$ cat src/rtl/main_ctl_pkg.sv
// Shared types for the multicycle main control: state encodings, opcodes,
// ALUOp codes and the control word handed from the output decoder to the top.
// ILLEGAL_TRAP_EN selects whether illegal opcodes trap or run as a NOP.
package main_ctl_pkg;

    typedef enum logic [3:0] {
        FETCH     = 4'd0,
        DECODE    = 4'd1,
        MEM_ADDR  = 4'd2,
        MEM_READ  = 4'd3,
        MEM_WB    = 4'd4,
        MEM_WRITE = 4'd5,
        R_EXEC    = 4'd6,
        R_WB      = 4'd7,
        BRANCH    = 4'd8,
        JUMP      = 4'd9,
        ADDI_EXEC = 4'd10,
        TRAP      = 4'd11,
        ADDI_WB   = 4'd12
    } state_t;

    localparam logic [5:0] OP_RTYPE = 6'h00;
    localparam logic [5:0] OP_LW    = 6'h23;
    localparam logic [5:0] OP_SW    = 6'h2B;
    localparam logic [5:0] OP_BEQ   = 6'h04;
    localparam logic [5:0] OP_J     = 6'h02;
    localparam logic [5:0] OP_ADDI  = 6'h08;

    localparam logic [1:0] ALUOP_ADD   = 2'b00;
    localparam logic [1:0] ALUOP_SUB   = 2'b01;
    localparam logic [1:0] ALUOP_FUNCT = 2'b10;

    typedef struct packed {
        logic [1:0] alu_op;
        logic       alu_src_a;
        logic [1:0] alu_src_b;
        logic       pc_write;
        logic       pc_write_cond;
        logic [1:0] pc_source;
        logic       i_or_d;
        logic       mem_read;
        logic       mem_write;
        logic       ir_write;
        logic       reg_dst;
        logic       mem_to_reg;
        logic       reg_write;
        logic       trap;
    } ctl_t;

endpackage

$ cat src/rtl/multicycle_main_control_if.sv
// Controller <-> datapath bundle: IR opcode and memory ready in, control
// word out. master = controller side, slave = datapath side.
interface multicycle_main_control_if #(
    parameter int OPCODE_W = 6
);
    logic [OPCODE_W-1:0] opcode;
    logic                mem_ready;
    logic [1:0]          alu_op;
    logic                alu_src_a;
    logic [1:0]          alu_src_b;
    logic                pc_write;
    logic                pc_write_cond;
    logic [1:0]          pc_source;
    logic                i_or_d;
    logic                mem_read;
    logic                mem_write;
    logic                ir_write;
    logic                reg_dst;
    logic                mem_to_reg;
    logic                reg_write;

    modport master (
        input  opcode, mem_ready,
        output alu_op, alu_src_a, alu_src_b, pc_write, pc_write_cond,
               pc_source, i_or_d, mem_read, mem_write, ir_write,
               reg_dst, mem_to_reg, reg_write
    );

    modport slave (
        output opcode, mem_ready,
        input  alu_op, alu_src_a, alu_src_b, pc_write, pc_write_cond,
               pc_source, i_or_d, mem_read, mem_write, ir_write,
               reg_dst, mem_to_reg, reg_write
    );
endinterface

$ cat src/rtl/main_ctl_outdec.sv
// Purely combinational state -> control word decoder (Moore outputs).
// TRAP only drives trap=1 when ILLEGAL_TRAP_EN is defined.
import main_ctl_pkg::*;

module main_ctl_outdec (
    input  state_t state,
    input  logic   mem_ready,
    output ctl_t   ctl
);
    // decode the control word for the current state; unlisted fields stay 0
    always_comb begin
        ctl = '0;
        case (state)
            FETCH: begin
                ctl.mem_read  = 1'b1;
                ctl.alu_src_b = 2'b01;
                ctl.alu_op    = ALUOP_ADD;
                // PC/IR update only on the completing cycle so stalls are harmless
                ctl.ir_write  = mem_ready;
                ctl.pc_write  = mem_ready;
            end
            DECODE: begin
                ctl.alu_src_b = 2'b11;
                ctl.alu_op    = ALUOP_ADD;
            end
            MEM_ADDR, ADDI_EXEC: begin
                ctl.alu_src_a = 1'b1;
                ctl.alu_src_b = 2'b10;
                ctl.alu_op    = ALUOP_ADD;
            end
            MEM_READ: begin
                ctl.mem_read = 1'b1;
                ctl.i_or_d   = 1'b1;
            end
            MEM_WB: begin
                ctl.mem_to_reg = 1'b1;
                ctl.reg_write  = 1'b1;
            end
            MEM_WRITE: begin
                ctl.mem_write = 1'b1;
                ctl.i_or_d    = 1'b1;
            end
            R_EXEC: begin
                ctl.alu_src_a = 1'b1;
                ctl.alu_op    = ALUOP_FUNCT;
            end
            R_WB: begin
                ctl.reg_dst   = 1'b1;
                ctl.reg_write = 1'b1;
            end
            BRANCH: begin
                ctl.alu_src_a     = 1'b1;
                ctl.alu_op        = ALUOP_SUB;
                ctl.pc_write_cond = 1'b1;
                ctl.pc_source     = 2'b01;
            end
            JUMP: begin
                ctl.pc_write  = 1'b1;
                ctl.pc_source = 2'b10;
            end
            ADDI_WB: begin
                ctl.reg_write = 1'b1;
            end
`ifdef ILLEGAL_TRAP_EN
            TRAP: ctl.trap = 1'b1;
`endif
            default: ctl = '0;
        endcase
    end
endmodule

$ cat src/rtl/multicycle_main_control.sv
// Multicycle main-control FSM: fetch/decode/execute/memory/writeback
// sequencing, stalling on mem_ready. Reset forces all outputs low at once.
// ILLEGAL_TRAP_EN: illegal opcodes go to a sticky TRAP state instead of FETCH.
import main_ctl_pkg::*;

module multicycle_main_control #(
    parameter int OPCODE_W = 6,
    parameter int STATE_W  = 4
) (
    input  logic                         clk,
    input  logic                         rst,
    multicycle_main_control_if.master    bus,
    output logic [STATE_W-1:0]           state_o,
    output logic                         trap
);
    state_t state;
    ctl_t   dec, ctl;

    function automatic logic is_op(input logic [OPCODE_W-1:0] op, input logic [5:0] ref_op);
        return op == OPCODE_W'(ref_op);
    endfunction

    // state register with next-state selection by state/opcode/mem_ready
    always_ff @(posedge clk) begin
        if (rst) begin
            state <= FETCH;
        end else begin
            case (state)
                FETCH:     state <= bus.mem_ready ? DECODE : FETCH;
                DECODE: begin
                    if (is_op(bus.opcode, OP_LW) || is_op(bus.opcode, OP_SW)) state <= MEM_ADDR;
                    else if (is_op(bus.opcode, OP_RTYPE)) state <= R_EXEC;
                    else if (is_op(bus.opcode, OP_BEQ))   state <= BRANCH;
                    else if (is_op(bus.opcode, OP_J))     state <= JUMP;
                    else if (is_op(bus.opcode, OP_ADDI))  state <= ADDI_EXEC;
`ifdef ILLEGAL_TRAP_EN
                    else                                  state <= TRAP;
`else
                    else                                  state <= FETCH;
`endif
                end
                MEM_ADDR: begin
                    if (is_op(bus.opcode, OP_LW))      state <= MEM_READ;
                    else if (is_op(bus.opcode, OP_SW)) state <= MEM_WRITE;
                    else                               state <= FETCH;
                end
                MEM_READ:  state <= bus.mem_ready ? MEM_WB : MEM_READ;
                MEM_WB:    state <= FETCH;
                MEM_WRITE: state <= bus.mem_ready ? FETCH : MEM_WRITE;
                R_EXEC:    state <= R_WB;
                R_WB:      state <= FETCH;
                BRANCH:    state <= FETCH;
                JUMP:      state <= FETCH;
                ADDI_EXEC: state <= ADDI_WB;
                ADDI_WB:   state <= FETCH;
`ifdef ILLEGAL_TRAP_EN
                TRAP:      state <= TRAP;
`endif
                default:   state <= FETCH;
            endcase
        end
    end

    main_ctl_outdec u_outdec (
        .state     (state),
        .mem_ready (bus.mem_ready),
        .ctl       (dec)
    );

    // reset masks the decoded word so pending memory requests drop immediately
    always_comb begin
        ctl = rst ? '0 : dec;
    end

    assign bus.alu_op        = ctl.alu_op;
    assign bus.alu_src_a     = ctl.alu_src_a;
    assign bus.alu_src_b     = ctl.alu_src_b;
    assign bus.pc_write      = ctl.pc_write;
    assign bus.pc_write_cond = ctl.pc_write_cond;
    assign bus.pc_source     = ctl.pc_source;
    assign bus.i_or_d        = ctl.i_or_d;
    assign bus.mem_read      = ctl.mem_read;
    assign bus.mem_write     = ctl.mem_write;
    assign bus.ir_write      = ctl.ir_write;
    assign bus.reg_dst       = ctl.reg_dst;
    assign bus.mem_to_reg    = ctl.mem_to_reg;
    assign bus.reg_write     = ctl.reg_write;
    assign trap              = ctl.trap;
    assign state_o           = rst ? STATE_W'(FETCH) : STATE_W'(state);

endmodule
$ cat src/flat_wrapper.sv
// flat-port wrapper written by rule: the top's interface ports become plain ports
module multicycle_main_control_flat 
#(
    parameter int OPCODE_W = 6,
    parameter int STATE_W  = 4
)
  (clk, rst, state_o, trap, bus_opcode, bus_mem_ready, bus_alu_op, bus_alu_src_a, bus_alu_src_b, bus_pc_write, bus_pc_write_cond, bus_pc_source, bus_i_or_d, bus_mem_read, bus_mem_write, bus_ir_write, bus_reg_dst, bus_mem_to_reg, bus_reg_write);
  multicycle_main_control_if #(.OPCODE_W(OPCODE_W)) bus_i ();
  input  logic clk;
  input  logic rst;
  output logic [STATE_W-1:0] state_o;
  output logic trap;
  input wire logic [$bits(bus_i.opcode)-1:0] bus_opcode;
  input wire logic [$bits(bus_i.mem_ready)-1:0] bus_mem_ready;
  output wire logic [$bits(bus_i.alu_op)-1:0] bus_alu_op;
  output wire logic [$bits(bus_i.alu_src_a)-1:0] bus_alu_src_a;
  output wire logic [$bits(bus_i.alu_src_b)-1:0] bus_alu_src_b;
  output wire logic [$bits(bus_i.pc_write)-1:0] bus_pc_write;
  output wire logic [$bits(bus_i.pc_write_cond)-1:0] bus_pc_write_cond;
  output wire logic [$bits(bus_i.pc_source)-1:0] bus_pc_source;
  output wire logic [$bits(bus_i.i_or_d)-1:0] bus_i_or_d;
  output wire logic [$bits(bus_i.mem_read)-1:0] bus_mem_read;
  output wire logic [$bits(bus_i.mem_write)-1:0] bus_mem_write;
  output wire logic [$bits(bus_i.ir_write)-1:0] bus_ir_write;
  output wire logic [$bits(bus_i.reg_dst)-1:0] bus_reg_dst;
  output wire logic [$bits(bus_i.mem_to_reg)-1:0] bus_mem_to_reg;
  output wire logic [$bits(bus_i.reg_write)-1:0] bus_reg_write;
  assign bus_i.opcode = bus_opcode;
  assign bus_i.mem_ready = bus_mem_ready;
  assign bus_alu_op = bus_i.alu_op;
  assign bus_alu_src_a = bus_i.alu_src_a;
  assign bus_alu_src_b = bus_i.alu_src_b;
  assign bus_pc_write = bus_i.pc_write;
  assign bus_pc_write_cond = bus_i.pc_write_cond;
  assign bus_pc_source = bus_i.pc_source;
  assign bus_i_or_d = bus_i.i_or_d;
  assign bus_mem_read = bus_i.mem_read;
  assign bus_mem_write = bus_i.mem_write;
  assign bus_ir_write = bus_i.ir_write;
  assign bus_reg_dst = bus_i.reg_dst;
  assign bus_mem_to_reg = bus_i.mem_to_reg;
  assign bus_reg_write = bus_i.reg_write;
  multicycle_main_control #(.OPCODE_W(OPCODE_W), .STATE_W(STATE_W)) u_core (.clk(clk), .rst(rst), .bus(bus_i), .state_o(state_o), .trap(trap));
endmodule
$ cat config.mk
export PLATFORM = asap7
export DESIGN_NAME = multicycle_main_control_flat
export DESIGN_NICKNAME = d
export VERILOG_FILES = /design/src/rtl/main_ctl_pkg.sv /design/src/rtl/multicycle_main_control_if.sv /design/src/rtl/main_ctl_outdec.sv /design/src/rtl/multicycle_main_control.sv /design/src/flat_wrapper.sv
export SDC_FILE = /design/constraint.sdc
export NUM_CORES = 1
export LEC_CHECK = 0
export BUFFER_PORTS_ARGS = -buffer_cell BUFx2_ASAP7_75t_R
export CAP_MARGIN = 30
export CORE_MARGIN = 1
export CORE_UTILIZATION = 54
export CORNER = BC
export CTS_BUF_LIST = BUFx8_ASAP7_75t_R
export CTS_CLUSTER_SIZE = 20
export DETAILED_ROUTE_END_ITERATION = 10
export PLACE_DENSITY = 0.89
export SYNTH_ARGS = -nofsm -noshare
export SYNTH_HDL_FRONTEND = slang
export SYNTH_SLANG_ARGS = --single-unit
$ cat constraint.sdc
# times in ps, capacitances in fF
create_clock -name clk -period 368 [get_ports clk]
set_input_delay 55.2 -clock clk [delete_from_list [all_inputs] [get_ports clk]]
set_output_delay 55.2 -clock clk [all_outputs]
set_load 2 [all_outputs]
==> summary.md, run 1 <==
| Metric | Value |
|---|---|
| Starting density of the core | a little under three fifths |
| Outcome | complete, no violations |
| DP Area | approximately 11 um2 |
| Post-synth top cells | AND3x1 (10), INVx1 (10), AND2x2 (8), NOR2x1 (6) |
| Design Area, Final | around 12 um2 |
| Total GRT Usage | 7.206% |
| DP Worst Slack | between 100 and 150 ps |
| Min-delay worst type | primary input to flop |
| Critical path's top delay family | flip-flops |
| DRC | 0 |
| DRT Pass-1 Iters | 4 |
| Die Height | 6.163 um |
| Vias in the first global route | 828 |
| CTS H-Tree Depth | 1 |
| Slowest library cell on the worst path | DFFHQNx1 |
| Synth Warn # | 1 |
| Largest net degree at the start of global routing | 19 |
| Setup Buffers After CTS | 0 |
| Cells after Synth | 91 |
| Wl on M2 | around 65 um |
| Placed cell count | around 140 |
| Post-route ant nets | 0 |
| Share of layout cells above drive strength 1 | 52.68% |
| Area fraction of the dominant cell type after synthesis | 12.46% |
| Slew HR | 65.24% |
| Syn_nets | 100 |
| Crit. End Element | primary output |
| Final setup TNS | 0 ps |
| I/O pin cnt | 30 |
| Syn Area/Cell | roughly 0.10 um2 |
| Clock latency on the worst-skew pair | between 30 and 40 ps |
| First-pass GRT wire length | 339 um |
| Hold Vio Cnt, Final | 0 |
| Fmax | about 3.9 GHz |
| Fin. max-slew vios | 0 |
| CTS Buffer Depth | 2 |
| M3 wire len | 109 um |
| Area leader, netlist | DFFHQNx1 |
| Final #Nets | roughly 120 |
| Final worst path period share | ~70% |
| RSZ-0062 raised after global routing | false |
| Core Region | approximately 17 um2 |
| Max FFs per register | 4 |
| Vias | 885 |
| # port buffers | 28 |
| ANT cells | 0 |
| Largest registers | u_core.state: 4 flops |
| CTS tree | done |
| Post-cts resize count | 0 |
| P_leak | 8.184 nW |
| Worst Path Buf+Inv | 2 |
| Hold WS | 60.15 ps |
| Post-synth ARST share | 0% |
| Sequential share of the synthesized area | between 10% and 20% |
| Die X-Extent | 6.163 um |
| WP data required | 313 ps |
| RePlAce Congestion | approximately 0.5 |
| Layout area overhead | 27.42% |
| Pwr/cell area | ~6800 mW/mm2 |
| Fin crit period | 259.1 ps |
| Reg clk slew, reported paths | around 6.8 ps |
| Cell row count | 15 |
| Worst Skew | between 0.3 and 0.4 ps |
| Via/cell ratio | slightly above 6 |
| Top reg by flops | u_core.state |
| Worst VDD drop | between 0.002 and 0.003 V |
| Startpoint Class | flop |
| Dpl hpwl | about 170 um |
| Final core occ | a little under three quarters |
| Root Buffer | BUFx8 |
| Post-Syn Area | roughly 9.4 um2 |
| Post-route insts no fill | around 140 |
| Clock sinks | 4 |
| Hold_buf cts | 0 |
| CP Class | flop to primary output |
| Worst-margin pin slew | between 100 and 150 ps |
| Largest cells by area after synthesis | DFFHQNx1 (12%), AND3x1 (9.3%), AND2x2 (7.5%), NOR2x1 (5.6%), AND4x1 (5.5%) |
| Total congestion overflow | 0 |
| Maxcap violations | 0 |
| Count of final setup violators | 0 |
| Routed wl M4 | 28 um |
| Worst-path maximum fanout | 17 |
| Total CTS buffers | 3 |
| Routed WL | 217 um |
| Ys flop type | DFFHQNx1 |
| Max incr delay on CP | 74 ps |
| DR WL/cell | roughly 1.5 um |
| Initial DRC Count | 30 |
| Arrival time worst endpoint | between 200 and 250 ps |
| Final Total Pwr | ~81 uW |
| Synth Register Bits | 4 |
| # fillers | between 100 and 150 |
| Count of different cell masters after synthesis | 26 |
| CP cell instances | INVx1, AND3x1, AND2x2, OR2x2, BUFx2 |
| Die area | 37.98 um2 |
| Final worst slack | 108.9 ps |
[area by class of cell]
type | instances | area [um2] | area share [%]
Inverter | 13 | 0.6124 | 5.134
Sequential cell | 4 | 1.166 | 9.780
Tie cell | 1 | 0.04374 | 0.3667
Timing Repair Buffer | 28 | 2.041 | 17.11
Tap cell | 30 | 0.8748 | 7.335
Multi-Input combinational cell | 63 | 6.663 | 55.87
Clock buffer | 3 | 0.5249 | 4.401
[metal layers]
layer / vias up / GRT usage, % / share of wire [%]
M7: - / 0 / 0
M6: 0 / 0 / 0
M5: 0 / 3.398 / 6.5
M4: 16 / 2.600 / 13
M3: 67 / 15.25 / 50
M2: 449 / 13.83 / 30
M1: 353 / - / -
[cells by family (layout without fill, tap and decap cells)]
group                  Yosys count  in the layout  share of synthesized area (%)
AO/OA/AOI/OAI                   16             16                          17.91
XOR/XNOR                         3              3                          5.140
buffers and inverters           23             44                          15.89
flip-flops                       4              4                          12.46
other                            1              1                         0.4673
AND/OR/NAND/NOR                 44             44                          48.13
[worst register-to-register path, stage delays in order (launching register included)]
cell	delay, ps
DFFHQNx1	61
INVx2	28
AND2x4	23
AND5x2	32
AO22x2	20
OA21x2	15
[worst paths after layout]
check,start,endpoint,slack (ps),cells after the start
setup reg to reg,u_core.state[1],u_core.state[2],181,5
setup / recovery,u_core.state[3],bus_pc_write,109,5
hold / removal,bus_opcode[3],u_core.state[2],60,3
hold reg to reg,u_core.state[2],u_core.state[3],99,2
[cell usage in the layout (no fill, tap or decap), types with 2 or more instances in the layout]
master and instances:
AND3x1 10, AO21x1 5, AND2x2 8, AND2x4 2, OR2x2 2, OR4x1 5, OA21x2 5, XOR2x2 3
BUFx8 3, DFFHQNx1 4, AO32x1 4, AND4x1 5, BUFx2 28, INVx1 10, INVx2 3, NOR2x1 6
[power breakdown]
group	internal (mW)	switching [mW]
Combinational	0.00871	0.00815
Clock	0.0366	0.00912
Sequential	0.0170	0.00139
Total	0.0623	0.0187
(Power assumes the default switching activity.)
==> run 2: changes to the inputs <==
--- a/config.mk
+++ b/config.mk
@@ -8,12 +8,12 @@
 export BUFFER_PORTS_ARGS = -buffer_cell BUFx2_ASAP7_75t_R
 export CAP_MARGIN = 30
 export CORE_MARGIN = 1
-export CORE_UTILIZATION = 54
+export CORE_UTILIZATION = 45
 export CORNER = BC
 export CTS_BUF_LIST = BUFx8_ASAP7_75t_R
 export CTS_CLUSTER_SIZE = 20
 export DETAILED_ROUTE_END_ITERATION = 10
-export PLACE_DENSITY = 0.89
+export PLACE_DENSITY = 0.79
 export SYNTH_ARGS = -nofsm -noshare
 export SYNTH_HDL_FRONTEND = slang
 export SYNTH_SLANG_ARGS = --single-unit
==> constraint.sdc (replaced) <==
# times in ps, capacitances in fF
create_clock -name clk -period 210 [get_ports clk]
set_input_delay 31.5 -clock clk [delete_from_list [all_inputs] [get_ports clk]]
set_output_delay 31.5 -clock clk [all_outputs]
set_load 2 [all_outputs]
==> run 2 against run 1 <==
Non-clock buffer count increased by 4. Sequential share of layout area decreased by 0.26 points. Sequential power increased by 66%. Via count increased by 1.0%. Cell count increased by 4.2%. Clock power increased by 69%. First-iteration DRC count decreased by 33%. Register-to-register slack got worse by 140 ps. Clock skew increased by 0.12 ps. Critical path depth increased by 1. Combinational power increased by 91%. Utilization decreased by 7.7 points. Critical path type unchanged. Largest power group unchanged.
==> summary.md, run 2 (synthesized netlist as in run 1, its figures left out) <==
| Metric | Value |
|---|---|
| Fin. max-slew vios | 0 (unchanged) |
| Hold_buf cts | 0 (unchanged) |
| I/O pin cnt | 30 (unchanged) |
| Clock latency on the worst-skew pair | 31 ps (about the same) |
| Die X-Extent | 6.560 um (+6.4%) |
| Startpoint Class | flop |
| Sw frac | 21.72% (-1.3 points) |
| Most frequent cells in the layout | BUFx2 (28), INVx1 (10), AND3x1 (10) |
| Design Area, Final | 12.41 um2 (+4.0%) |
| Final worst path period share | a little over nine tenths |
| Fin crit period | between 200 and 250 ps |
| Crit. End Element | primary output |
| Hold WS | 38.12 ps (-22.03 ps) |
| RR Startpoint | u_core.state[3] |
| Switching pwr | 30.46 uW (+63%) |
| Final #Nets | 127 (+3.3%) |
| Internal | 109.8 uW (+76%) |
| Routed wl M4 | 22 um (-21%) |
| Die Height | 6.560 um (+6.4%) |
| Vias | 894 (+1.0%) |
| Initial DRC Count | 20 (-33%) |
| Clock sinks | 4 (unchanged) |
| Combinational power share | 23.0% (+2.2 points) |
| Final setup TNS | 0 ps (unchanged) |
| Placed cell count | 145 (+4.3%) |
| Dpl hpwl | 177.3 um (+2.7%) |
| Hold Path Stages | 3 (unchanged) |
| RSZ-0062 raised after global routing | false |
| WP data required | 179 ps (-134 ps) |
| Reg clk slew, reported paths | 7 ps (about the same) |
| DRT Pass-1 Iters | 2 (-2) |
| Vias in the first global route | 832 (+0.48%) |
| Outcome | complete, no violations |
| Worst R2R Setup Slack | 41 ps (-140 ps) |
| Total CTS buffers | 3 (unchanged) |
| CP Capture Point | bus_pc_write |
| Min-delay worst type | primary input to flop |
| CTS Buffer Depth | 2 (unchanged) |
| Hold Vio Cnt, Final | 0 (unchanged) |
| Slowest library cell on the worst path | DFFHQNx2 |
| Total GRT Usage | 6.093% (-1.1 points) |
| # port buffers | 28 (unchanged) |
| CP Class | flop to primary output |
| Via/cell ratio | 6.041 (-3.1%) |
| CP cell instances | BUFx6f, NAND2x2, NOR2x1, AND4x1, OR2x2, BUFx2 |
| DRC | 0 (unchanged) |
| Post-route insts no fill | 148 (+4.2%) |
| Seq pwr share | 21.7% (-1.0 points) |
| Max incr delay on CP | 48 ps (-26 ps) |
| CTS tree | done |
| Largest net degree at the start of global routing | 15 (-4) |
| ANT cells | 0 (unchanged) |
| M3 wire len | 99 um (-9.2%) |
| DP Area | 11.87 um2 (+4.1%) |
| Layout area overhead | 32.56% |
| Wl on M2 | 73 um (+12%) |
| Top reg by flops | u_core.state |
| Die area | 43.03 um2 (+13%) |
| Starting density of the core | 48.34% (-8.0 points) |
| Cell row count | 16 (+1) |
| R2r worst-path depth | 5 (unchanged) |
| Share of layout cells above drive strength 1 | 55.17% (+2.5 points) |
| Post-route ant nets | 0 (unchanged) |
| DR WL/cell | 1.399 um (-8.5%) |
| Worst Skew | 0.4383 ps (+0.1173 ps) |
| Arrival time worst endpoint | 176 ps (-28 ps) |
| RePlAce Congestion | 0.5063 (+3.7%) |
| Max FFs per register | 4 (unchanged) |
| Crit path from | u_core.state[2] |
| Clock share of power | 55.3% (-1.2 points) |
| Slew HR | 85.73% (+20 points) |
| First-pass GRT wire length | 345 um (+1.8%) |
| Most common cell after layout, fill and taps aside | BUFx2 |
| Routed WL | 207 um (-4.6%) |
| Fmax | between 4 and 5 GHz |
| Worst-margin pin slew | 45.67 ps (-65.57 ps) |
| Count of final setup violators | 0 (unchanged) |
| Total congestion overflow | 0 (unchanged) |
| Capturing point of the worst reg2reg path | u_core.state[2] |
| Root Buffer | BUFx8 |
| Core Region | 19.36 um2 (+16%) |
| CTS H-Tree Depth | 1 (unchanged) |
| Maxcap violations | 0 (unchanged) |
| P_leak | 8.957 nW (+9.4%) |
| Worst-path maximum fanout | 14 (-3) |
| Largest registers | u_core.state: 4 flops |
| Worst VDD drop | 0.003190 V (+24%) |
| Pwr/cell area | 11300 mW/mm2 (+66%) |
-- run 2: changes by cell type in the layout (fill, tap and decap cells not counted) --
cell,before,now
DFFHQNx1,4,3
DFFHQNx2,0,1
BUFx3,0,3
BUFx6f,0,1
-- run 2: worst min path at each step --
stage | start | endpoint | slack (ps)
6_report | bus_opcode[3] | u_core.state[2] | 38
2_1_floorplan | bus_opcode[3] | u_core.state[2] | 50
3_3_place_gp | bus_opcode[3] | u_core.state[2] | 68
4_1_cts | bus_opcode[3] | u_core.state[2] | 37
5_1_grt | bus_opcode[3] | u_core.state[2] | 39
3_5_place_dp | bus_opcode[3] | u_core.state[2] | 69
-- run 2: power by group through the flow --
stage	registers [mW]	logic [mW]	clock network [mW]
after floorplan	0.0309	0.0228	0
after global placement	0.0310	0.0319	0
after detailed placement	0.0310	0.0321	0
after CTS	0.0305	0.0321	0.0778
after global routing	0.0305	0.0335	0.0795
final	0.0305	0.0322	0.0776
-- run 2: critical path, delay by kind of cell, from the launching register on --
family | cells | cell delay, ps
flops | 1 | 48
buf+inv | 2 | 35
simple gates | 4 | 59
-- run 2: through the flow --
step / setup WS (ps) / utilization, % / power, mW
3_3_place_gp: 36.90 / 61.30 / 0.06286
2_1_floorplan: 41.72 / - / 0.05375
6_report: 2.828 / 64.08 / 0.1402
5_1_grt: 0.2277 / 64.08 / 0.1435
3_5_place_dp: 33.52 / 61.30 / 0.06305
4_1_cts: 1.102 / 64.01 / 0.1403
-- run 2: layout make-up --
type,count,area [um2]
Tap cell,32,0.9331
Clock buffer,3,0.5249
Inverter,13,0.6124
Multi-Input combinational cell,63,6.663
Timing Repair Buffer,32,2.449
Tie cell,1,0.04374
Sequential cell,4,1.181
Fill cell,114,6.955
-- run 2: routing by layer --
| metal | up-vias | track usage (%) | share of wire, % |
|---|---|---|---|
| M7 | - | 0 | 0 |
| M4 | 16 | 1.683 | 11 |
| M5 | 0 | 2.840 | 5.8 |
| M3 | 63 | 12.37 | 48 |
| M1 | 361 | - | - |
| M6 | 0 | 0 | 0 |
| M2 | 454 | 12.76 | 35 |
-- run 2: timing repair --
action / 4_1_cts / 5_1_grt
setup buffers: 0 / 0
endpoints found under the setup margin: 0 / 1
gates resized for setup: 0 / 1
